This design was run with a modified .lib file in place of the original IHP SG13G2 PDK's. Gate delays, capacitances and power were changed (see the excerpt below), so these are not the results of the original IHP SG13G2. The PDK's .lef, .gds and wire RC files are unchanged.

[config.mk]
export PLATFORM = ihp-sg13g2
export DESIGN_NAME = eth_rx_fcs_check
export DESIGN_NICKNAME = d
export VERILOG_FILES = /design/src/rtl/eth_pkg.sv /design/src/rtl/crc32_d4_calc.sv /design/src/rtl/eth_rx_fcs_check.sv
export SDC_FILE = /design/constraint.sdc
export NUM_CORES = 1
export LEC_CHECK = 0
export BUFFER_PORTS_ARGS = -buffer_cell sg13g2_buf_4
export CORE_MARGIN = 25
export CORE_UTILIZATION = 45
export DETAILED_ROUTE_END_ITERATION = 8
export LIB_FILES = /design/modified/sg13g2_stdcell_typ_1p20V_25C.lib
export PLACE_DENSITY = 0.69
export SLEW_MARGIN = 25
export SYNTH_ARGS = -nofsm -noshare
export SYNTH_HDL_FRONTEND = slang
export SYNTH_SLANG_ARGS = --single-unit
[constraint.sdc]
create_clock -name clk -period 2.2 [get_ports clk]
set_input_delay 0.11 -clock clk [delete_from_list [all_inputs] [get_ports clk]]
set_output_delay 0.11 -clock clk [all_outputs]
set_load 0.01 [all_outputs]
[src/rtl/eth_pkg.sv]
// rtl/eth_pkg.sv - shared constants and state type for the Ethernet receive FCS checker
package eth_pkg;

    localparam logic [31:0] CRC_INIT    = 32'hFFFF_FFFF;
    localparam logic [31:0] CRC_RESIDUE = 32'hC704_DD7B;
    localparam logic [31:0] CRC_POLY    = 32'h04C1_1DB7;
    localparam logic [3:0]  PRE_NIB     = 4'h5;
    localparam logic [3:0]  SFD_NIB     = 4'hD;

    typedef enum logic [2:0] {
        ST_IDLE,
        ST_PRE,
        ST_DATA,
        ST_DROP,
        ST_EOF
    } rx_state_t;

endpackage

[src/rtl/crc32_d4_calc.sv]
// rtl/crc32_d4_calc.sv - CRC-32 register advanced one MII nibble per enabled clock
module crc32_d4_calc
    import eth_pkg::*;
(
    input  logic        clk,
    input  logic        rst_n,
    input  logic        init,
    input  logic        en,
    input  logic [3:0]  d,
    output logic [31:0] crc
);

    logic [31:0] crc_next;

    // MSB-first register; nibble bit 0 is the first bit on the wire
    always_comb begin
        crc_next = crc;
        for (int i = 0; i < 4; i++) begin
            if (crc_next[31] ^ d[i]) begin
                crc_next = {crc_next[30:0], 1'b0} ^ CRC_POLY;
            end else begin
                crc_next = {crc_next[30:0], 1'b0};
            end
        end
    end

    always_ff @(posedge clk or negedge rst_n) begin
        if (!rst_n) begin
            crc <= CRC_INIT;
        end else if (init) begin
            crc <= CRC_INIT;
        end else if (en) begin
            crc <= crc_next;
        end
    end

endmodule

[src/rtl/eth_rx_fcs_check.sv]
// rtl/eth_rx_fcs_check.sv - MII receive framer with FCS strip, CRC residue and length checks
module eth_rx_fcs_check
    import eth_pkg::*;
#(
    parameter int MIN_LEN = 64,
    parameter int MAX_LEN = 1518,
    parameter int MIN_PRE = 7
) (
    input  logic        clk,
    input  logic        rst_n,
    input  logic        rx_dv,
    input  logic        rx_er,
    input  logic [3:0]  rxd,
    output logic [7:0]  rx_byte,
    output logic        rx_byte_vld,
    output logic        rx_sof,
    output logic        rx_eof,
    output logic        rx_ok,
    output logic        rx_crc_err,
    output logic        rx_len_err,
    output logic        rx_align_err,
    output logic [10:0] rx_len
);

    rx_state_t   state_q, state_d;
    logic        dv_q;
    logic [7:0]  pre_cnt;
    logic        crc_init, crc_en;
    logic [31:0] crc;
    logic        phase;
    logic [3:0]  low_nib;
    logic [7:0]  dly [4];
    logic [2:0]  fill;
    logic [10:0] len_q;
    logic        er_seen, first_pend;
    logic        crc_bad, len_bad;

    crc32_d4_calc u_crc (
        .clk  (clk),
        .rst_n(rst_n),
        .init (crc_init),
        .en   (crc_en),
        .d    (rxd),
        .crc  (crc)
    );

    // A preamble is only accepted on a fresh rx_dv rising edge; dv_q resets high
    // so a frame already in flight at reset release is ignored.
    always_comb begin
        state_d  = state_q;
        crc_init = 1'b0;
        crc_en   = 1'b0;
        case (state_q)
            ST_IDLE: begin
                if (rx_dv && !dv_q && rxd == PRE_NIB) state_d = ST_PRE;
            end
            ST_PRE: begin
                if (!rx_dv) begin
                    state_d = ST_IDLE;
                end else if (rxd == PRE_NIB) begin
                    state_d = ST_PRE;
                end else if (rxd == SFD_NIB && int'(pre_cnt) >= MIN_PRE) begin
                    state_d  = ST_DATA;
                    crc_init = 1'b1;
                end else begin
                    state_d = ST_DROP;
                end
            end
            ST_DATA: begin
                if (rx_dv) crc_en = 1'b1;
                else       state_d = ST_EOF;
            end
            ST_DROP: begin
                if (!rx_dv) state_d = ST_IDLE;
            end
            ST_EOF:  state_d = ST_IDLE;
            default: state_d = ST_IDLE;
        endcase
    end

    always_ff @(posedge clk or negedge rst_n) begin
        if (!rst_n) state_q <= ST_IDLE;
        else        state_q <= state_d;
    end

    always_ff @(posedge clk or negedge rst_n) begin
        if (!rst_n) begin
            dv_q        <= 1'b1;
            pre_cnt     <= '0;
            phase       <= 1'b0;
            low_nib     <= '0;
            dly         <= '{default: '0};
            fill        <= '0;
            len_q       <= '0;
            er_seen     <= 1'b0;
            first_pend  <= 1'b0;
            rx_byte     <= '0;
            rx_byte_vld <= 1'b0;
            rx_sof      <= 1'b0;
        end else begin
            dv_q        <= rx_dv;
            rx_byte_vld <= 1'b0;
            rx_sof      <= 1'b0;
            if (state_q == ST_IDLE) begin
                pre_cnt <= 8'd1;
            end else if (state_q == ST_PRE && rxd == PRE_NIB && pre_cnt != 8'hFF) begin
                pre_cnt <= pre_cnt + 8'd1;
            end
            if (crc_init) begin
                phase      <= 1'b0;
                fill       <= '0;
                len_q      <= '0;
                er_seen    <= 1'b0;
                first_pend <= 1'b1;
            end
            if (crc_en) begin
                er_seen <= er_seen | rx_er;
                phase   <= ~phase;
                if (!phase) begin
                    low_nib <= rxd;
                end else begin
                    dly[0] <= {rxd, low_nib};
                    dly[1] <= dly[0];
                    dly[2] <= dly[1];
                    dly[3] <= dly[2];
                    if (len_q != 11'h7FF) len_q <= len_q + 11'd1;
                    // Four bytes held back so the FCS never leaves the block
                    if (fill == 3'd4) begin
                        rx_byte     <= dly[3];
                        rx_byte_vld <= 1'b1;
                        rx_sof      <= first_pend;
                        first_pend  <= 1'b0;
                    end else begin
                        fill <= fill + 3'd1;
                    end
                end
            end
        end
    end

    assign crc_bad      = (crc != CRC_RESIDUE) || er_seen;
    assign len_bad      = (int'(len_q) < MIN_LEN) || (int'(len_q) > MAX_LEN);
    assign rx_eof       = (state_q == ST_EOF);
    assign rx_crc_err   = rx_eof && crc_bad;
    assign rx_len_err   = rx_eof && len_bad;
    assign rx_align_err = rx_eof && phase;
    assign rx_ok        = rx_eof && !(crc_bad || len_bad || phase);
    assign rx_len       = len_q;

endmodule
[ihp-sg13g2_excerpts/config.mk]
# Excerpt of ihp-sg13g2/config.mk
# A value set with ?= is a default, which the design's own settings replace.
export DONT_USE_CELLS += \
sg13g2_lgcp_1 \
sg13g2_sighold \
sg13g2_slgcp_1 \
sg13g2_dfrbp_2
export MIN_ROUTING_LAYER    ?= Metal2
export MAX_ROUTING_LAYER    ?= Metal5
[ihp-sg13g2_excerpts/tech.lef]
# Excerpt of ihp-sg13g2/lef/sg13g2_tech.lef
LAYER Metal1
  TYPE ROUTING ;
  DIRECTION HORIZONTAL ;
  PITCH 0.42 ;
  WIDTH 0.16 ;
END Metal1
LAYER Metal2
  TYPE ROUTING ;
  DIRECTION VERTICAL ;
  PITCH 0.48 ;
  WIDTH 0.20 ;
END Metal2
LAYER Metal3
  TYPE ROUTING ;
  DIRECTION HORIZONTAL ;
  PITCH 0.42 ;
  WIDTH 0.20 ;
END Metal3
LAYER Metal4
  TYPE ROUTING ;
  DIRECTION VERTICAL ;
  PITCH 0.48 ;
  WIDTH 0.20 ;
END Metal4
LAYER Metal5
  TYPE ROUTING ;
  DIRECTION HORIZONTAL ;
  PITCH 0.42 ;
  WIDTH 0.20 ;
END Metal5
# Excerpt of ihp-sg13g2/lef/sg13g2_stdcell.lef
SITE CoreSite
  CLASS CORE ;
  SIZE 0.48 BY 3.78 ;
END CoreSite
[ihp-sg13g2_excerpts/setRC.tcl]
# Excerpt of ihp-sg13g2/setRC.tcl
# Resistance in kohm and capacitance in pF, per um of wire. Final timing uses extracted values instead.
set_layer_rc -layer Metal2 -resistance 2.53519E-03 -capacitance 1.69121E-04
set_layer_rc -layer Metal3 -resistance 1.54329E-03 -capacitance 1.82832E-04
set_layer_rc -layer Metal4 -resistance 6.31424E-04 -capacitance 1.66454E-04
set_layer_rc -layer Metal5 -resistance 6.84051E-04 -capacitance 8.57431E-05
set_wire_rc -signal -resistance 2.07259E-03 -capacitance 1.73072E-04
set_wire_rc -clock -resistance 2.48603E-03 -capacitance 1.44812E-04
[ihp-sg13g2_excerpts/modified/cells.lib]
/* modified .lib: these are not the original PDK's values */
/* An excerpt, not the whole library; the values are the modified ones that the flow read. Cells:
   for some kinds of gate, the type with the most total area after synthesis (run 1). Some cells of
   the worst setup path after synthesis (run 1) are included. Some of that path's arcs have their
   delay table, with only the index points near the path's slews and loads. Of an arc's conditions,
   only those that set its delay on the path are kept. Further tables are examples, with their first
   few index points only. Other cells, attributes and tables are omitted. */
/* /design/modified/sg13g2_stdcell_typ_1p20V_25C.lib (modified) */
library (sg13g2_stdcell_typ_1p20V_25C) {
  delay_model : table_lookup;
  capacitive_load_unit (1,pf);
  leakage_power_unit : "1pW";
  time_unit : "1ns";
  voltage_unit : "1V";
  input_threshold_pct_fall : 50;
  input_threshold_pct_rise : 50;
  nom_voltage : 1.2;
  output_threshold_pct_fall : 50;
  output_threshold_pct_rise : 50;
  slew_lower_threshold_pct_fall : 20;
  slew_lower_threshold_pct_rise : 20;
  slew_upper_threshold_pct_fall : 80;
  slew_upper_threshold_pct_rise : 80;
  power_lut_template (POWER_7x7ds1) {
    variable_1 : input_transition_time;
    variable_2 : total_output_net_capacitance;
  }
  lu_table_template (TIMING_DELAY_7x7ds1) {
    variable_1 : input_net_transition;
    variable_2 : total_output_net_capacitance;
  }
  power_lut_template (passive_POWER_7x1ds1) {
    variable_1 : input_transition_time;
  }
  cell (sg13g2_a21o_1) {
    area : 12.7008;
    cell_leakage_power : 106.058;
    pin (X) {
      direction : "output";
      function : "((A1*A2)+B1)";
      timing () {
        related_pin : "A1";
        timing_sense : positive_unate;
        timing_type : combinational;
        cell_rise (TIMING_DELAY_7x7ds1) {
          index_1 ("0.0186, 0.0966");
          index_2 ("0.001, 0.0234");
          values ( \
            "0.100961, 0.189325", \
            "0.145804, 0.234324" \
          );
        }
      }
    }
    pin (A1) {
      direction : "input";
      capacitance : 0.00301651;
      rise_capacitance : 0.00300808;
      fall_capacitance : 0.00302496;
    }
    pin (A2) {
      direction : "input";
      capacitance : 0.00311615;
      rise_capacitance : 0.00316504;
      fall_capacitance : 0.00306724;
    }
    pin (B1) {
      direction : "input";
      capacitance : 0.00292111;
      rise_capacitance : 0.00299252;
      fall_capacitance : 0.00284971;
    }
  }
  cell (sg13g2_and4_1) {
    area : 14.5152;
    cell_leakage_power : 86.5881;
    pin (X) {
      direction : "output";
      function : "(A*B*C*D)";
      timing () {
        related_pin : "A";
        timing_sense : positive_unate;
        timing_type : combinational;
        cell_rise (TIMING_DELAY_7x7ds1) {
          index_1 ("0.0186, 0.0966, 0.174");
          index_2 ("0.001, 0.0234, 0.039");
          values ( \
            "0.122886, 0.212382, 0.261595", \
            "0.155369, 0.245606, 0.294732", \
            "0.181899, 0.273127, 0.32258" \
          );
        }
      }
    }
    pin (A) {
      direction : "input";
      capacitance : 0.00222758;
      rise_capacitance : 0.00221502;
      fall_capacitance : 0.00224015;
    }
    pin (B) {
      direction : "input";
      capacitance : 0.00234604;
      rise_capacitance : 0.00237844;
      fall_capacitance : 0.00231363;
    }
    pin (C) {
      direction : "input";
      capacitance : 0.00234172;
      rise_capacitance : 0.00238287;
      fall_capacitance : 0.00230057;
    }
    pin (D) {
      direction : "input";
      capacitance : 0.0023492;
      rise_capacitance : 0.00239923;
      fall_capacitance : 0.00229916;
    }
  }
  cell (sg13g2_buf_2) {
    area : 9.072;
    pin (X) {
      direction : "output";
      function : "A";
      timing () {
        related_pin : "A";
        timing_sense : positive_unate;
        timing_type : combinational;
        cell_fall (TIMING_DELAY_7x7ds1) {
          index_1 ("0.0186, 0.0966");
          index_2 ("0.001, 0.0468");
          values ( \
            "0.0982868, 0.197334", \
            "0.156699, 0.25784" \
          );
        }
      }
    }
    pin (A) {
      direction : "input";
      capacitance : 0.00330027;
      rise_capacitance : 0.00335538;
      fall_capacitance : 0.00324516;
    }
  }
  cell (sg13g2_buf_4) {
    area : 14.5152;
    cell_leakage_power : 134.942;
    pin (X) {
      direction : "output";
      function : "A";
    }
    pin (A) {
      direction : "input";
      capacitance : 0.00466471;
      rise_capacitance : 0.00486259;
      fall_capacitance : 0.00446684;
    }
  }
  cell (sg13g2_dfrbpq_1) {
    area : 48.9888;
    cell_leakage_power : 255.258;
    pin (Q) {
      direction : "output";
      function : "IQ";
      timing () {
        related_pin : "CLK";
        timing_sense : non_unate;
        timing_type : rising_edge;
        cell_rise (TIMING_DELAY_7x7ds1) {
          index_1 ("0.0186, 0.0966");
          index_2 ("0.001, 0.0234");
          values ( \
            "0.214147, 0.303532", \
            "0.26562, 0.355792" \
          );
        }
      }
    }
    pin (CLK) {
      direction : "input";
      capacitance : 0.00354519;
      rise_capacitance : 0.00380077;
      fall_capacitance : 0.00324701;
      internal_power () {
        rise_power (passive_POWER_7x1ds1) {
          index_1 ("0.0186, 0.0966, 0.174");
          values ( \
            "0.0108259, 0.0104473, 0.0104732" \
          );
        }
      }
    }
    pin (D) {
      direction : "input";
      capacitance : 0.00181711;
      rise_capacitance : 0.0018042;
      fall_capacitance : 0.00183004;
    }
    pin (RESET_B) {
      direction : "input";
      capacitance : 0.00651092;
      rise_capacitance : 0.00652364;
      fall_capacitance : 0.00650033;
    }
    ff (IQ,IQN) {
      clear : "RESET_B'";
      clocked_on : "CLK";
      next_state : "D";
    }
  }
  cell (sg13g2_inv_1) {
    area : 5.4432;
    cell_leakage_power : 28.9815;
    pin (Y) {
      direction : "output";
      function : "!(A)";
      timing () {
        related_pin : "A";
        timing_sense : negative_unate;
        timing_type : combinational;
        cell_rise (TIMING_DELAY_7x7ds1) {
          index_1 ("0.0186, 0.0966, 0.174");
          index_2 ("0.001, 0.0234");
          values ( \
            "0.0242663, 0.100178", \
            "0.0470034, 0.150307", \
            "0.058362, 0.190015" \
          );
        }
      }
    }
    pin (A) {
      direction : "input";
      capacitance : 0.00349829;
      rise_capacitance : 0.00356142;
      fall_capacitance : 0.00343517;
    }
  }
  cell (sg13g2_mux2_1) {
    area : 18.144;
    cell_leakage_power : 140.413;
    pin (X) {
      direction : "output";
      function : "(!S*A0)+(S*A1)";
      timing () {
        related_pin : "S";
        timing_sense : negative_unate;
        timing_type : combinational;
        when : "(A0 * !A1)";
        cell_fall (TIMING_DELAY_7x7ds1) {
          index_1 ("0.0186, 0.0966, 0.174");
          index_2 ("0.001, 0.0234");
          values ( \
            "0.188506, 0.27837", \
            "0.233909, 0.323676", \
            "0.262842, 0.352448" \
          );
        }
      }
      internal_power () {
        related_pin : "S";
        rise_power (POWER_7x7ds1) {
          index_1 ("0.0186, 0.0966, 0.174");
          index_2 ("0.001, 0.0234, 0.039");
          values ( \
            "0.0118906, 0.0123892, 0.0124252", \
            "0.0117709, 0.0122442, 0.0123207", \
            "0.01173, 0.0121106, 0.0121913" \
          );
        }
      }
    }
    pin (A0) {
      direction : "input";
      capacitance : 0.00328105;
      rise_capacitance : 0.00333115;
      fall_capacitance : 0.00323093;
    }
    pin (A1) {
      direction : "input";
      capacitance : 0.00340384;
      rise_capacitance : 0.00345374;
      fall_capacitance : 0.00335394;
    }
    pin (S) {
      direction : "input";
      capacitance : 0.00595937;
      rise_capacitance : 0.00601398;
      fall_capacitance : 0.00590476;
    }
  }
  cell (sg13g2_nand2_1) {
    area : 7.2576;
    cell_leakage_power : 50.3723;
    pin (Y) {
      direction : "output";
      function : "!(A*B)";
    }
    pin (A) {
      direction : "input";
      capacitance : 0.00294365;
      rise_capacitance : 0.00298619;
      fall_capacitance : 0.0029011;
    }
    pin (B) {
      direction : "input";
      capacitance : 0.00303768;
      rise_capacitance : 0.00315795;
      fall_capacitance : 0.0029174;
    }
  }
  cell (sg13g2_nand3_1) {
    area : 9.072;
    pin (Y) {
      direction : "output";
      function : "!(A*B*C)";
      timing () {
        related_pin : "B";
        timing_sense : negative_unate;
        timing_type : combinational;
        cell_fall (TIMING_DELAY_7x7ds1) {
          index_1 ("0.0186, 0.0966, 0.174");
          index_2 ("0.001, 0.0234");
          values ( \
            "0.0650441, 0.230144", \
            "0.0967471, 0.272139", \
            "0.117653, 0.310625" \
          );
        }
      }
    }
    pin (A) {
      direction : "input";
      capacitance : 0.00293737;
      rise_capacitance : 0.00297405;
      fall_capacitance : 0.00290068;
    }
    pin (B) {
      direction : "input";
      capacitance : 0.00306968;
      rise_capacitance : 0.00317721;
      fall_capacitance : 0.00296215;
    }
    pin (C) {
      direction : "input";
      capacitance : 0.00303875;
      rise_capacitance : 0.00316226;
      fall_capacitance : 0.00291525;
    }
  }
  cell (sg13g2_nor4_1) {
    area : 10.8864;
    cell_leakage_power : 75.819;
    pin (Y) {
      direction : "output";
      function : "!(A+B+C+D)";
    }
    pin (A) {
      direction : "input";
      capacitance : 0.00274781;
      rise_capacitance : 0.00271621;
      fall_capacitance : 0.0027794;
    }
    pin (B) {
      direction : "input";
      capacitance : 0.00276276;
      rise_capacitance : 0.00275436;
      fall_capacitance : 0.00277115;
    }
    pin (C) {
      direction : "input";
      capacitance : 0.00273454;
      rise_capacitance : 0.00274728;
      fall_capacitance : 0.0027218;
    }
    pin (D) {
      direction : "input";
      capacitance : 0.00260598;
      rise_capacitance : 0.0026905;
      fall_capacitance : 0.00252147;
    }
  }
  cell (sg13g2_nor4_2) {
    area : 21.7728;
    pin (Y) {
      direction : "output";
      function : "!(A+B+C+D)";
      timing () {
        related_pin : "D";
        timing_sense : negative_unate;
        timing_type : combinational;
        cell_rise (TIMING_DELAY_7x7ds1) {
          index_1 ("0.0186, 0.0966");
          index_2 ("0.001, 0.0468, 0.078");
          values ( \
            "0.0877949, 0.479279, 0.739721", \
            "0.122017, 0.515399, 0.776848" \
          );
        }
      }
    }
    pin (A) {
      direction : "input";
      capacitance : 0.00529817;
      rise_capacitance : 0.00523696;
      fall_capacitance : 0.00535937;
    }
    pin (B) {
      direction : "input";
      capacitance : 0.00525979;
      rise_capacitance : 0.00524383;
      fall_capacitance : 0.00527574;
    }
    pin (C) {
      direction : "input";
      capacitance : 0.0052183;
      rise_capacitance : 0.00524414;
      fall_capacitance : 0.00519245;
    }
    pin (D) {
      direction : "input";
      capacitance : 0.00509125;
      rise_capacitance : 0.00526119;
      fall_capacitance : 0.00492132;
    }
  }
  cell (sg13g2_o21ai_1) {
    area : 9.072;
    cell_leakage_power : 55.7216;
    pin (Y) {
      direction : "output";
      function : "!((A1+A2)*B1)";
      timing () {
        related_pin : "A1";
        timing_sense : negative_unate;
        timing_type : combinational;
        cell_rise (TIMING_DELAY_7x7ds1) {
          index_1 ("0.0186, 0.0966");
          index_2 ("0.001, 0.0234, 0.039");
          values ( \
            "0.0828835, 0.277297, 0.41042", \
            "0.118232, 0.31748, 0.450953" \
          );
        }
      }
    }
    pin (A1) {
      direction : "input";
      capacitance : 0.0028321;
      rise_capacitance : 0.00290991;
      fall_capacitance : 0.00275429;
    }
    pin (A2) {
      direction : "input";
      capacitance : 0.0028061;
      rise_capacitance : 0.00296313;
      fall_capacitance : 0.00264907;
    }
    pin (B1) {
      direction : "input";
      capacitance : 0.00269609;
      rise_capacitance : 0.00277168;
      fall_capacitance : 0.0026205;
    }
  }
  cell (sg13g2_or4_1) {
    area : 14.5152;
    cell_leakage_power : 83.153;
    pin (X) {
      direction : "output";
      function : "(A+B+C+D)";
      timing () {
        related_pin : "A";
        timing_sense : positive_unate;
        timing_type : combinational;
        cell_rise (TIMING_DELAY_7x7ds1) {
          index_1 ("0.0186, 0.0966, 0.174");
          index_2 ("0.001, 0.0234");
          values ( \
            "0.0938945, 0.190695", \
            "0.153776, 0.250364", \
            "0.195155, 0.29346" \
          );
        }
      }
    }
    pin (A) {
      direction : "input";
      capacitance : 0.00245846;
      rise_capacitance : 0.00247097;
      fall_capacitance : 0.00244595;
    }
    pin (B) {
      direction : "input";
      capacitance : 0.00237229;
      rise_capacitance : 0.00240564;
      fall_capacitance : 0.00233896;
    }
    pin (C) {
      direction : "input";
      capacitance : 0.00234117;
      rise_capacitance : 0.0023896;
      fall_capacitance : 0.00229275;
    }
    pin (D) {
      direction : "input";
      capacitance : 0.00226318;
      rise_capacitance : 0.00236224;
      fall_capacitance : 0.00216411;
    }
  }
  cell (sg13g2_xnor2_1) {
    area : 14.5152;
    cell_leakage_power : 93.4882;
    pin (Y) {
      direction : "output";
      function : "!(A^B)";
      timing () {
        related_pin : "A";
        timing_sense : non_unate;
        timing_type : combinational;
        cell_rise (TIMING_DELAY_7x7ds1) {
          index_1 ("0.0186, 0.0966, 0.174");
          index_2 ("0.001, 0.0234, 0.039");
          values ( \
            "0.0734347, 0.25166, 0.373068", \
            "0.110616, 0.295087, 0.416987", \
            "0.133714, 0.332595, 0.455548" \
          );
        }
      }
      internal_power () {
        related_pin : "B";
        rise_power (POWER_7x7ds1) {
          index_1 ("0.0186, 0.0966, 0.174");
          index_2 ("0.001, 0.0234");
          values ( \
            "0.00898877, 0.00895141", \
            "0.00860774, 0.00878589", \
            "0.00861405, 0.00880164" \
          );
        }
      }
    }
    pin (A) {
      direction : "input";
      capacitance : 0.00522826;
      rise_capacitance : 0.00525913;
      fall_capacitance : 0.0051974;
    }
    pin (B) {
      direction : "input";
      capacitance : 0.00473213;
      rise_capacitance : 0.00475194;
      fall_capacitance : 0.00471232;
    }
  }
}
# results with the modified .lib
### The excerpt's cells in the synthesized netlist (run 1)

Instances and area:

| cell | number | area (um2) |
|---|---|---|
| dfrbpq_1 | 107 | 5241.8 |
| mux2_1 | 47 | 852.8 |
| xnor2_1 | 32 | 464.5 |
| a21o_1 | 30 | 381.0 |
| nor4_1 | 29 | 315.7 |
| o21ai_1 | 30 | 272.2 |
| inv_1 | 31 | 168.7 |
| nand2_1 | 21 | 152.4 |
| and4_1 | 9 | 130.6 |
| buf_4 | 8 | 116.1 |
| buf_2 | 12 | 108.9 |
| nor4_2 | 5 | 108.9 |
| nand3_1 | 9 | 81.6 |
| or4_1 | 5 | 72.6 |
| other types (20) | 160 | 1690.9 |
| all cells | 535 | 10158.7 |

### Slew, load and delay along the worst setup path after synthesis (run 1)

OpenSTA, ideal clock, no wires.

| launch | value |
|---|---|
| kind | register to register |
| launch clock arrival | 0.0000 ns |

Arc by arc:

| cell | pins | edges | slew at the input (ns) | load capacitance (pF) | cell delay (ns) |
|---|---|---|---|---|---|
| dfrbpq_1 | CLK to Q | rise to rise | 0.0000 | 0.0194 | 0.2752 |
| nor2b_2 | B_N to Y | rise to rise | 0.1203 | 0.0049 | 0.1914 |
| buf_4 | A to X | rise to rise | 0.0639 | 0.0235 | 0.1829 |
| nand3_1 | B to Y | rise to fall | 0.0677 | 0.0032 | 0.1022 |
| buf_2 | A to X | fall to fall | 0.0815 | 0.0126 | 0.1710 |
| nor4_2 | D to Y | fall to rise | 0.0554 | 0.0170 | 0.2409 |
| buf_8 | A to X | rise to rise | 0.2875 | 0.0491 | 0.2652 |
| mux2_1 | S to X | rise to fall | 0.0783 | 0.0018 | 0.2266 |

| end of the path | value |
|---|---|
| arrival | 1.6555 ns |
| data required time | 2.0265 ns |
| path slack | 0.3710 ns |

# results with the modified .lib
==> impl.org, run 1 <==
** Final layout
- Area of the multi-input gates :: 4330 um2
- Share of final-layout standard cells stronger than drive strength 1 :: 14.5%
- Registers take 5250 um2.
- After filler insertion, the fill cell instance count of the layout stands at 1143.
- After routing the design area is 11800 um2.
- Most frequent cells in the layout :: sg13g2_dfrbpq_1 (102), sg13g2_buf_1 (67), sg13g2_mux2_1 (47)
- Most common cell after layout, fill and taps aside :: sg13g2_dfrbpq_1
- Layout overhead on the synthesized area :: 16.1%
- Once layout is complete, the utilization of the core stands at 53.4%.
- Final cell count without fillers :: 641
- Diode insertion count for antenna repair :: 0
- Final-stage net count :: 646

** Die
- Boundary Pins :: 34
- CORE AREA :: 22100 um2
- Number of rows in the core area :: 39
- Total Die Area :: 40100 um2
- Starting density of the core :: 46.0%
- Die outline height :: 200 um
- Tap cell count :: 0
- Die X-Extent :: 200 um

** Clocking
- Clock Pin Slew Worst Setup and Hold Paths :: 0.06 ns
- Clock tree from TritonCTS :: done
- The clock passes through at most 2 buffers.
- The H-tree was split into 4 levels.
- Number of clock buffers inserted by TritonCTS :: 17
- For this design, the sink count on the clock tree is 107.
- Clock latency reported for the late side of the worst-skew pair :: 0.59 ns
- Clock root buffer :: sg13g2_buf_8

** Pwr
- Static leakage :: 539 nW
- Total power draw :: 5.99 mW
- Power spread over the standard cell area amounts to 508 nW/um2.
- Max IR drop VDD :: 0.00496 V

** Global route
- The first global-routing pass estimated 29100 um of wire.
- Pin count of the biggest net entering global routing :: 17
- Vias in the first global route :: 4369
- Global routing used 6.35% of the available tracks across all layers.
- Global route total overflow :: 0
- The initial antenna violation count was 0.

** Routing
- The first TritonRoute pass finished after 5 iterations.
- Sum of routed wire length over all layers :: 18200 um
- Using the TritonRoute via totals, the vias-per-cell ratio works out to 6.79.
- Across all layers, the routed design uses 4355 vias.
- DR WL/cell :: 28.4 um
- For this run, design rule violations remaining after detail routing come to 0.
- Residual antenna-violating net count after detailed routing :: 0
- First DRT Iteration DRCs :: 411

** Worst setup path
- Chain of cells forming the critical path :: nor4_2 -> nand3_1 -> nor4_2 -> and4_1 -> buf_4
- Worst path slowest cell :: sg13g2_dfrbpq_1
- The worst setup path is captured at an output pin.
- Category of cells accounting for the largest share of critical-path delay :: simple AND/OR/NAND/NOR gates
- Most prevalent standard cell on the critical path :: sg13g2_nor4_2
- Crit path max fanout :: 4
- Class of the most critical setup path :: register to output pin
- STA puts the critical path data arrival time at 2.00 ns.
- Crit path buffers/inverters :: 1
- The worst setup path is launched from a register.
- The largest single stage delay on the critical path is 0.30 ns.
- Worst path required time :: 2.09 ns

** Min path
- The tightest min-delay check is of the register to register type.

** Synth
- Post-Synthesis Mean Instance Area :: 19.0 um2
- When the netlist entered floorplanning its net count stood at 543.
- Leading cell types by total area after synthesis :: sg13g2_dfrbpq_1 (52%), sg13g2_mux2_1 (8.4%), sg13g2_xnor2_1 (4.6%), sg13g2_a21o_1 (3.8%), sg13g2_nor4_1 (3.1%)
- Number of flip-flops and latches in the synthesized netlist :: 107
- Top_reg_cell synth :: sg13g2_dfrbpq_1
- Yosys synthesis warning count :: 1
- Portion of the post-synthesis area used by sequential elements :: 51.6%
- After synthesis the cells add up to 10200 um2.
- Most area-hungry cell type in the Yosys netlist :: sg13g2_dfrbpq_1
- Area share of the largest cell type after synthesis :: 51.6%
- In the synthesized netlist, the number of instances is 535.
- Count of unique library cells instantiated by Yosys :: 34

** STA
- Post-route setup TNS :: 0 ns
- Setup slack on the critical path of the routed design comes to 0.0939 ns.
- For this run, the top clock speed supported by timing is 0.475 GHz.
- For the pin with the worst max-slew slack, the measured transition is 0.725 ns.
- The total count of max-transition violations in the final report is 0.
- Final-report setup violation count :: 0
- The count of final hold-check violations is 0.
- Slew margin rel. :: 71.1%
- The worst path uses 95.7% of the clock period.
- The clock arrives with 0.0129 ns of skew.
- Hold timing on the final database bottoms out at a slack of 0.392 ns.
- Clock period minus final worst setup slack :: 2.11 ns
- Pins over their fanout limit :: 1

** Outcome
- The flow ran to the end, but the final reports show violations.
- The final reports fail on fanout limit.

** Place
- Routability congestion estimate :: 0.519
- Placed cell count :: 608
- DP Worst Slack :: 0.160 ns
- After legalization and detailed placement, the total HPWL measured 13700 um.
- Buffers placed on the I/O ports in this run total 33.
- Once placement finished, the instance area stood at 10800 um2.

** Job
- The tool flagged a number of max-cap violations equal to 0.
[cell usage after synthesis (7+ instances only)]
cell type	n
sg13g2_nor2b_1	9
sg13g2_dfrbpq_1	107
sg13g2_buf_1	15
sg13g2_nand2_1	21
sg13g2_o21ai_1	30
sg13g2_and2_1	10
sg13g2_nand3b_1	8
sg13g2_and3_1	7
sg13g2_inv_1	31
sg13g2_a21oi_1	16
sg13g2_xnor2_1	32
sg13g2_nor2_1	32
sg13g2_buf_4	8
sg13g2_nand4_1	9
sg13g2_nor3_1	11
sg13g2_buf_2	12
sg13g2_a21o_1	30
sg13g2_nand3_1	9
sg13g2_a221oi_1	21
sg13g2_mux2_1	47
sg13g2_and4_1	9
sg13g2_nor4_1	29
[kinds of logic (layout without fill, tap and decap cells)]
logic type	count (synthesis)	in the layout	synth area share [%]
simple gates	174	174	17.4
flops	107	107	51.6
compound gates	101	101	11.3
buf+inv	71	177	6.32
mux	47	47	8.39
xor+xnor	35	35	5.00
[power by group]
part	total, mW	switching, mW	internal, mW
combinational	0.869	0.471	0.398
sequential	3.16	0.198	2.96
clock	1.96	0.653	1.31
total	5.99	1.32	4.67
[flip-flops by register name, summed over array words and instances (netlist names)]
| signal | flops |
|---|---|
| rx_byte | 8 |
| low_nib | 4 |
| first_pend | 1 |
| pre_cnt | 8 |
| rx_byte_vld | 1 |
| dv_q | 1 |
| u_crc.crc | 32 |
| dly | 32 |
| rx_sof | 1 |
| phase | 1 |
| state_q | 3 |
| er_seen | 1 |
| fill | 3 |
| rx_len | 11 |
[worst register-to-register path, stage by stage (launching register included)]
cell and delay [ns]:
sg13g2_dfrbpq_1 0.36, sg13g2_nand2b_1 0.38, sg13g2_buf_2 0.35, sg13g2_buf_4 0.21
sg13g2_or4_2 0.35, sg13g2_a21oi_1 0.12, sg13g2_or4_1 0.17
[metal layers]
| layer | part of all wire [%] | global-route usage, % | up-vias | wire, um |
|---|---|---|---|---|
| Metal2 | 54 | 16.9 | 1979 | 9830 |
| Metal5 | 0.12 | 0 | - | 22 |
| Metal1 | - | - | 2213 | - |
| Metal4 | 5.1 | 0.392 | 5 | 935 |
| Metal3 | 41 | 9.03 | 158 | 7430 |
[path summary, 6_finish.rpt]
| path | from | slack (ns) | cells after the start | endpoint |
|---|---|---|---|---|
| max in group asynchronous | rst_n | 0.78 | 4 | dly[23] |
| min in group asynchronous | rst_n | 0.50 | 2 | u_crc.crc[21] |
| worst min-delay path | first_pend | 0.39 | 1 | rx_sof |
| worst max register to register | state_q[1] | 0.11 | 6 | u_crc.crc[4] |
| worst min register to register | first_pend | 0.39 | 1 | rx_sof |
| worst max-delay path | u_crc.crc[3] | 0.09 | 5 | rx_ok |
[final cells by class]
cell class              count  area share, %
clock inverters             5          0.231
clock buffers              17           6.35
repair buffers            124           10.8
multi-input cells         357           36.7
flip-flops and latches    107           44.5
inverters                  31           1.43
[repair_timing]
item | 4_1_cts | 5_1_grt
hold buffers | 7 | 0
endpoints found under the setup margin | 2 | 25
gates resized for setup | 4 | 12
pin swaps | 1 | 6
setup buffers | 1 | 3
endpoints found under the hold margin | 15 | 0
Power figures use the tool's default switching activity.
==> run 2, diff against run 1 <==
- ABC_AREA: unset -> 1
# results with the modified .lib
==> impl.org, run 2 <==
** Global route
- Global-route wire length before repair :: 25600 um (was 29100 um)
- Global-route usage over all layers :: 5.58% (was 6.35%)
- The via count of the first global-routing pass came to 4072 (was 4369).
- Number of antenna violations at the first check in global routing :: 0 (unchanged)
- Global route total overflow :: 0 (unchanged)
- Pin count of the biggest net entering global routing :: 17 (unchanged)

** Clocking
- The root cell of the clock tree is sg13g2_buf_8 (unchanged).
- The H-tree depth came to 4 (unchanged).
- Clock tree from TritonCTS :: done (unchanged)
- Longest Clk Path Bufs :: 2 (unchanged)
- Clock Sinks :: 107 (unchanged)
- Clock latency reported for the late side of the worst-skew pair :: 0.57 ns (was 0.59 ns)
- Number of clock buffers inserted by TritonCTS :: 17 (unchanged)
- The CTS clock-pin slew for the worst setup and hold paths was 0.06 ns (about the same).

** Outcome
- Result of the run: finished, violations left (unchanged).
- Violated checks :: fanout limit (unchanged)

** Routing
- Sum of routed wire length over all layers :: 15500 um (was 18200 um)
- The number of optimization iterations in the first detailed-route pass is 4 (was 5).
- The post-detailed-route DRC marker count was 0 (unchanged).
- DR WL/cell :: 23.5 um (was 28.4 um)
- The routed length on Metal2 is 8420 um (was 9830 um).
- Overall via count from detail_route :: 3948 (was 4355)
- The total Metal3 wirelength after detailed routing was 6530 um (was 7430 um).
- Metal4 WL :: 528 um (was 935 um)
- Residual antenna-violating net count after detailed routing :: 0 (unchanged)
- First DRT Iteration DRCs :: 248 (was 411)
- The ratio of routed vias to standard cells was 6.00 (was 6.79).

** Synth
- Count of unique library cells instantiated by Yosys :: 29 (was 34)
- The netlist area before placement is 9440 um2 (was 10200 um2).
- Leading post-synthesis cells by instance count: sg13g2_dfrbpq_1 (107), sg13g2_nand2_1 (104), sg13g2_inv_1 (67), sg13g2_nand3_1 (62), sg13g2_o21ai_1 (59) (was sg13g2_dfrbpq_1 (107), sg13g2_mux2_1 (47), sg13g2_nor2_1 (32), sg13g2_xnor2_1 (32), sg13g2_inv_1 (31)).
- Most common cell in the netlist :: sg13g2_dfrbpq_1 (unchanged)
- The top cell type by total area after synthesis is sg13g2_dfrbpq_1 (unchanged).
- Top_reg_cell synth :: sg13g2_dfrbpq_1 (unchanged)
- The synthesized net count is 564 (was 543).
- The count of yosys warnings during synthesis was 1 (unchanged).
- The number of synthesized register bits was 107 (unchanged).
- The fraction of the yosys area taken by sequential cells is 55.5% (was 51.6%).
- The post-synthesis average cell area came to 17.0 um2 (was 19.0 um2).
- Area share of the largest cell type after synthesis :: 55.5% (was 51.6%)
- Leading cell types by total area after synthesis :: sg13g2_dfrbpq_1 (56%), sg13g2_nand2_1 (8.0%), sg13g2_nand3_1 (6.0%), sg13g2_o21ai_1 (5.7%), sg13g2_xnor2_1 (5.4%) (was sg13g2_dfrbpq_1 (52%), sg13g2_mux2_1 (8.4%), sg13g2_xnor2_1 (4.6%), sg13g2_a21o_1 (3.8%), sg13g2_nor4_1 (3.1%))
- Count of mapped cells out of synthesis :: 556 (was 535)

** Final layout
- Final cell count without fillers :: 658 (was 641)
- Fin area :: 11000 um2 (was 11800 um2)
- Final-stage net count :: 663 (was 646)
- The number of inserted filler cells in the final layout is 1086 (was 1143).
- Most frequent cells in the layout: sg13g2_nand2_1 (104), sg13g2_dfrbpq_1 (104), sg13g2_inv_1 (72) (was sg13g2_dfrbpq_1 (102), sg13g2_buf_1 (67), sg13g2_mux2_1 (47)).
- The final antenna diode count was 0 (unchanged).
- The proportion of layout cells with a drive suffix above 1 came to 11.7% (was 14.5%).
- Layout overhead on the synthesized area :: 16.7% (was 16.1%)

** Min path
- Hold_sp :: rx_dv (was first_pend)
- Hold endpoint :: dv_q (was rx_sof)
- The worst min-delay path category was input port to register (was register to register).
- The worst hold path stage count is 3 (was 1).

** Die
- Die X-Extent :: 195 um (was 200 um)
- The floorplan die height came to 195 um (was 200 um).
- The total die area is 38000 um2 (was 40100 um2).
- Boundary Pins :: 34 (unchanged)
- The well tap count was 0 (unchanged).
- Starting density of the core :: 46.9% (was 46.0%)
- The row count was 37 (was 39).
- The core outline area was 20100 um2 (was 22100 um2).

** STA
- The count of final hold-check violations is 0 (unchanged).
- Transition time at the pin with the least slew margin :: 0.497 ns (was 0.725 ns)
- The maximum frequency from static timing analysis was 0.481 GHz (was 0.475 GHz).
- Final-report setup violation count :: 0 (unchanged)
- Ratio of final minimum period to clock period :: 94.4% (was 95.7%)
- The number of max-fanout violations in the final report is 1 (unchanged).
- The total count of max-transition violations in the final report came to 0 (unchanged).
- The worst slew slack as a fraction of its limit came to 80.2% (was 71.1%).
- Setup repair after global routing could not meet its margin everywhere.
- Maximum clock skew at final layout :: 0.00762 ns (was 0.0129 ns)
- Clock period minus final worst setup slack :: 2.08 ns (was 2.11 ns)
- The worst hold margin is 0.392 ns (about the same).

** Pwr
- Static leakage :: 468 nW (was 539 nW)
- The fraction of power consumed by the clock network is 27.5% (was 32.8%).
- Total power draw :: 7.11 mW (was 5.99 mW)
- The peak supply drop came to 0.0141 V (was 0.00496 V).
- The power density over the cells came to 645 nW/um2 (was 508 nW/um2).
- Switch share :: 24.0% (was 22.1%)
- The combinational share of power came to 20.1% (was 14.5%).
- Portion of total power attributed to sequential cells :: 52.4% (was 52.7%)
- The internal power summed over all cells was 5.41 mW (was 4.67 mW).
- The net switching component of the power came to 1.70 mW (was 1.32 mW).

** Worst setup path
- Worst path arrival time :: 1.97 ns (was 2.00 ns)
- The depth of the worst register-to-register path was 9 (was 6).
- The required time of the critical path is 2.09 ns (about the same).
- FF-to-FF Start :: state_q[2] (was state_q[1])
- Critical Path Source Type :: register (unchanged)
- The capture point of the worst reg-to-reg path is rx_len[9] (was u_crc.crc[4]).
- Category of the worst setup path capture point :: output pin (unchanged)
- The minimum setup slack among reg-to-reg paths came to 0.20 ns (was 0.11 ns).
- The top fanout value on the critical path is 4 (unchanged).
- Class of the most critical setup path :: register to output pin (unchanged)

** Place
- The number of buffer cells added on primary ports is 33 (unchanged).
- The count of placed standard cells including taps is 626 (was 608).
- The global placement routability congestion is 0.471 (was 0.519).
- Area of placed instances :: 10100 um2 (was 10800 um2)
- Detailed placer's ending HPWL :: 11900 um (was 13700 um)

** Job
- The max-capacitance violation count was 0 (unchanged).
==> run 2: cell types whose count changed after synthesis, sizes merged, moves of 9 or more <==
cell | before | now
nand2 | 22 | 109
nand3 | 9 | 62
inv | 31 | 69
nor4 | 34 | 4
o21ai | 30 | 59
a21o | 30 | 2
mux2 | 47 | 24
a221oi | 21 | 0
buf | 40 | 22
nor2b | 11 | 0
a21oi | 17 | 8
and2 | 10 | 1
and4 | 9 | 0
==> run 2: cells by family (layout without fill, tap and decap cells) <==
family / Yosys count / after routing / synth area share, %
XOR/XNOR: 37 / 37 / 5.69
multiplexers: 24 / 24 / 4.61
buffers and inverters: 91 / 193 / 7.45
AO/OA/AOI/OAI: 70 / 70 / 6.88
AND/OR/NAND/NOR: 227 / 227 / 19.9
flip-flops: 107 / 107 / 55.5
==> run 2: power by group through the flow <==
| stage | registers, mW | clock network [mW] | logic (mW) |
|---|---|---|---|
| floorplan | 3.69 | 0 | 1.06 |
| global placement | 3.75 | 0 | 1.36 |
| detailed placement | 3.77 | 0 | 1.40 |
| CTS | 3.72 | 2.00 | 1.43 |
| global route | 3.78 | 2.07 | 1.60 |
| finish | 3.72 | 1.96 | 1.43 |
==> run 2: metrics by stage <==
step           utilization, %  setup WS (ns)  setup TNS (ns)
2_1_floorplan               -          0.478               0
3_3_place_gp             50.0          0.337               0
3_5_place_dp             50.0          0.252               0
4_1_cts                  54.5         0.0152               0
5_1_grt                  54.7        -0.0294         -0.0294
6_report                 54.7          0.122               0
==> run 2: timing repair <==
item / CTS / global route
endpoints found under the hold margin: 14 / 0
setup endpoints to repair: 1 / 2
pin swaps: 0 / 3
hold buffers: 7 / 0
cloned: 0 / 0
gates resized for setup: 1 / 7
setup buffers: 0 / 3
==> run 2: worst max-delay path by stage <==
stage	startpoint	to	slack, ns	depth (start not counted)
3_3_place_gp	state_q[2]	u_crc.crc[18]	0.34	8
3_5_place_dp	state_q[2]	rx_len[9]	0.25	9
4_1_cts	u_crc.crc[31]	rx_ok	0.02	6
5_1_grt	u_crc.crc[31]	rx_ok	-0.03	6
2_1_floorplan	state_q[2]	dly[24]	0.48	10
6_report	u_crc.crc[31]	rx_ok	0.12	6
==> run 2: final cells by class <==
cell class | instances | area, um2 | area share, %
clock buffer | 17 | 749 | 6.80
clock inverter | 5 | 27.2 | 0.247
inverter | 69 | 390 | 3.54
multi-input combinational | 358 | 3540 | 32.1
sequential | 107 | 5250 | 47.6
timing repair buffer | 102 | 1070 | 9.71
==> run 2: worst max-delay path: stages (launching register included) <==
cell and delay [ns]:
sg13g2_dfrbpq_1 0.31, sg13g2_nor2_1 0.16, sg13g2_nand3_1 0.16, sg13g2_nor4_2 0.23, sg13g2_nand3_1 0.16, sg13g2_nor2_1 0.15, sg13g2_buf_4 0.22
==> run 2: layer usage <==
metal,track usage (%),share of wire [%],vias to the layer above
Metal5,0,0,-
Metal2,14.2,54,1745
Metal1,-,-,2098
Metal4,0.0686,3.4,0
Metal3,8.66,42,105
==> run 3, diff against run 2 <==
- clock period: 2.2 -> 2.53 ns (I/O delays scaled with it)
# results with the modified .lib
==> impl.org, run 3 (synthesized netlist as in run 2, its figures left out) <==
** STA
- Post-route setup TNS :: 0 ns (unchanged)
- The total count of max-transition violations in the final report came to 0 (unchanged).
- Ratio of final minimum period to clock period :: 91.1%
- Clock period minus final worst setup slack :: 2.30 ns
- Max frequency :: 0.434 GHz
- The pin slew with the least headroom to its limit was 0.674 ns (was 0.497 ns).
- The total setup violations reported at the end of the flow was 0 (unchanged).
- The worst slew slack as a fraction of its limit was 73.1% (was 80.2%).
- The number of max-fanout violations in the final report came to 1 (unchanged).
- Maximum clock skew at final layout :: 0.00472 ns (was 0.00762 ns)
- Final Hold Fails :: 0 (unchanged)
- The post-route worst setup slack came to 0.226 ns (was 0.122 ns).
- RSZ-0062 raised after global routing :: false (was true)

** Clocking
- The number of buffers added by the clock tree synthesis step was 17 (unchanged).
- Post CTS Setup Buffer Count :: 0 (unchanged)
- The root cell of the clock tree was sg13g2_buf_8 (unchanged).
- Clock Pin Slew Worst Setup and Hold Paths :: 0.06 ns (about the same)
- The number of sinks handled by clock tree synthesis was 107 (unchanged).
- Maximum level of the CTS H-tree :: 4 (unchanged)
- The clock insertion delay at the later pin of the skew report was 0.57 ns (about the same).
- The buffer levels on the longest clock path was 2 (unchanged).
- The CTS tree was done (unchanged).

** Final layout
- Diode insertion count for antenna repair :: 0 (unchanged)
- The post-route non-filler standard cell count came to 646 (was 658).
- Final-stage net count :: 651 (was 663)
- Filler Cells Inserted :: 1085 (was 1086)
- The library cell used most frequently in the layout, excluding fill and tap cells, is sg13g2_dfrbpq_1.
- Most frequent cells in the layout :: sg13g2_dfrbpq_1 (107), sg13g2_nand2_1 (104), sg13g2_inv_1 (72) (was sg13g2_nand2_1 (104), sg13g2_dfrbpq_1 (104), sg13g2_inv_1 (72))
- The synthesis-to-finish area growth is 15.0% (was 16.7%).
- The proportion of layout cells with a drive suffix above 1 came to 10.5% (was 11.7%).

** Worst setup path
- The depth of the worst register-to-register path came to 8 (was 9).
- Category of cells accounting for the largest share of critical-path delay :: simple AND/OR/NAND/NOR gates (unchanged)
- The instance count on the critical path was 6 (unchanged).
- End point of the critical path :: rx_ok (unchanged)
- The reg-to-reg critical path startpoint is state_q[2] (unchanged).
- The start point of the critical path was u_crc.crc[31] (unchanged).
- Category of the worst setup path capture point :: output pin (unchanged)
- Worst stage delay on the critical path :: 0.42 ns (was 0.31 ns)
- The top fanout value on the critical path was 4 (unchanged).
- Chain of cells forming the critical path: nor2_1 -> nand3_1 -> nor4_1 -> nand3_1 -> nor2_1 -> buf_4 (was nor2_1 -> nand3_1 -> nor4_2 -> nand3_1 -> nor2_1 -> buf_4).
- The required time of the critical path is 2.40 ns (was 2.09 ns).
- The type of origin of the critical path is a register (unchanged).
- The data arrival time of the worst path was 2.18 ns (was 1.97 ns).
- Class of the most critical setup path :: register to output pin (unchanged)
- The minimum setup slack among reg-to-reg paths came to 0.25 ns (was 0.20 ns).
- Crit path buffers/inverters :: 1 (unchanged)
- The master of the slowest instance on the critical path is sg13g2_nor4_1 (was sg13g2_dfrbpq_1).
- The capture point of the worst reg-to-reg path was dly[7] (was rx_len[9]).

** Die
- Starting density of the core :: 46.9% (unchanged)
- The top-level I/O count came to 34 (unchanged).
- The floorplan die height came to 195 um (unchanged).
- Number of rows in the core area :: 37 (unchanged)
- The die width came to 195 um (unchanged).
- Total Die Area :: 38000 um2 (unchanged)
- The core outline area is 20100 um2 (unchanged).
- Tap cell count :: 0 (unchanged)

** Global route
- The total global routing overflow came to 0 (unchanged).
- The initial antenna violation count came to 0 (unchanged).
- Global-route usage over all layers :: 5.69% (was 5.58%)
- The largest net degree at the start of global routing came to 17 (unchanged).
- Vias in the first global route :: 3999 (was 4072)
- The first-pass GRT wire length was 25700 um (was 25600 um).

** Place
- The global placement routability congestion is 0.464 (was 0.471).
- Placed cell count :: 618 (was 626)
- The number of buffer cells added on primary ports is 33 (unchanged).
- DP Worst Slack :: 0.319 ns (was 0.252 ns)
- Detailed placer's ending HPWL :: 12100 um (was 11900 um)

** Routing
- The routed wire length is 15800 um (was 15500 um).
- Metal2 layer wirelength in the final routing :: 8760 um (was 8420 um)
- The post-route antenna net violation count was 0 (unchanged).
- Overall via count from detail_route :: 3948 (unchanged)
- Metal3 routed WL :: 6490 um (was 6530 um)
- Average via count per standard cell :: 6.11 (was 6.00)
- The total Metal4 wirelength after detailed routing came to 550 um (was 528 um).
- First-pass iteration count of the detailed router :: 5 (was 4)
- DR WL/cell :: 24.4 um (was 23.5 um)
- DRC :: 0 (unchanged)
- First DRT Iteration DRCs :: 260 (was 248)

** Outcome
- Violated checks :: fanout limit (unchanged)
- Result of the run :: finished, violations left (unchanged)

** Min path
- Classification of the worst-slack hold path :: input port to asynchronous set/reset pin (was input port to register)

** Pwr
- Areal power density over the cells :: 566 nW/um2 (was 645 nW/um2)
- The static leakage came to 476 nW (was 468 nW).
- Max IR drop VDD :: 0.00460 V (was 0.0141 V)
- The total power of the final layout came to 6.15 mW (was 7.11 mW).

** Job
- Max-capacitance violation count :: 0 (unchanged)
==> run 3: cell types whose count changed in the layout (fill, tap and decap cells not counted), sizes merged <==
cell / delta
buf: -11
dlygate4sd3: -1
==> run 3: timing repair <==
action / 4_1_cts / 5_1_grt
endpoints found under the hold margin: 12 / 0
hold buffers: 6 / 0
gates resized for setup: 0 / 0
==> run 3: per-layer routing <==
layer / vias to the layer above / GRT usage [%] / part of all wire [%]
Metal1: 2076 / - / -
Metal4: 0 / 0 / 3.5
Metal5: - / 0 / 0
Metal3: 112 / 8.25 / 41
Metal2: 1760 / 15.3 / 55
==> run 3: how the worst min path moves through the flow <==
stage,cells past startpoint,endpoint,slack [ns]
2_1_floorplan,1,dv_q,0.21
3_3_place_gp,2,dv_q,0.35
3_5_place_dp,2,dv_q,0.36
4_1_cts,2,state_q[0],0.16
5_1_grt,2,state_q[1],0.16
6_report,2,state_q[1],0.16
==> run 3: cell type report <==
type / instances / area (um2) / area share, %
inverters: 69 / 390 / 3.59
multi-input cells: 358 / 3500 / 32.2
repair buffers: 90 / 958 / 8.82
flip-flops and latches: 107 / 5240 / 48.2
clock buffers: 17 / 749 / 6.90
clock inverters: 5 / 27.2 / 0.251
==> run 3: through the flow <==
step,hold WS [ns],utilization [%],cell area (um2)
2_1_floorplan,0.206,-,9440
3_3_place_gp,0.350,49.6,9990
3_5_place_dp,0.359,49.6,9990
4_1_cts,0.156,53.9,10900
5_1_grt,0.155,53.9,10900
6_report,0.156,53.9,10900
==> run 3: report_power, final <==
part           total (mW)  internal [mW]  switching [mW]
Sequential           3.23           2.99           0.238
Combinational        1.23          0.557           0.670
Clock                1.70           1.13           0.561
Total                6.15           4.68            1.47
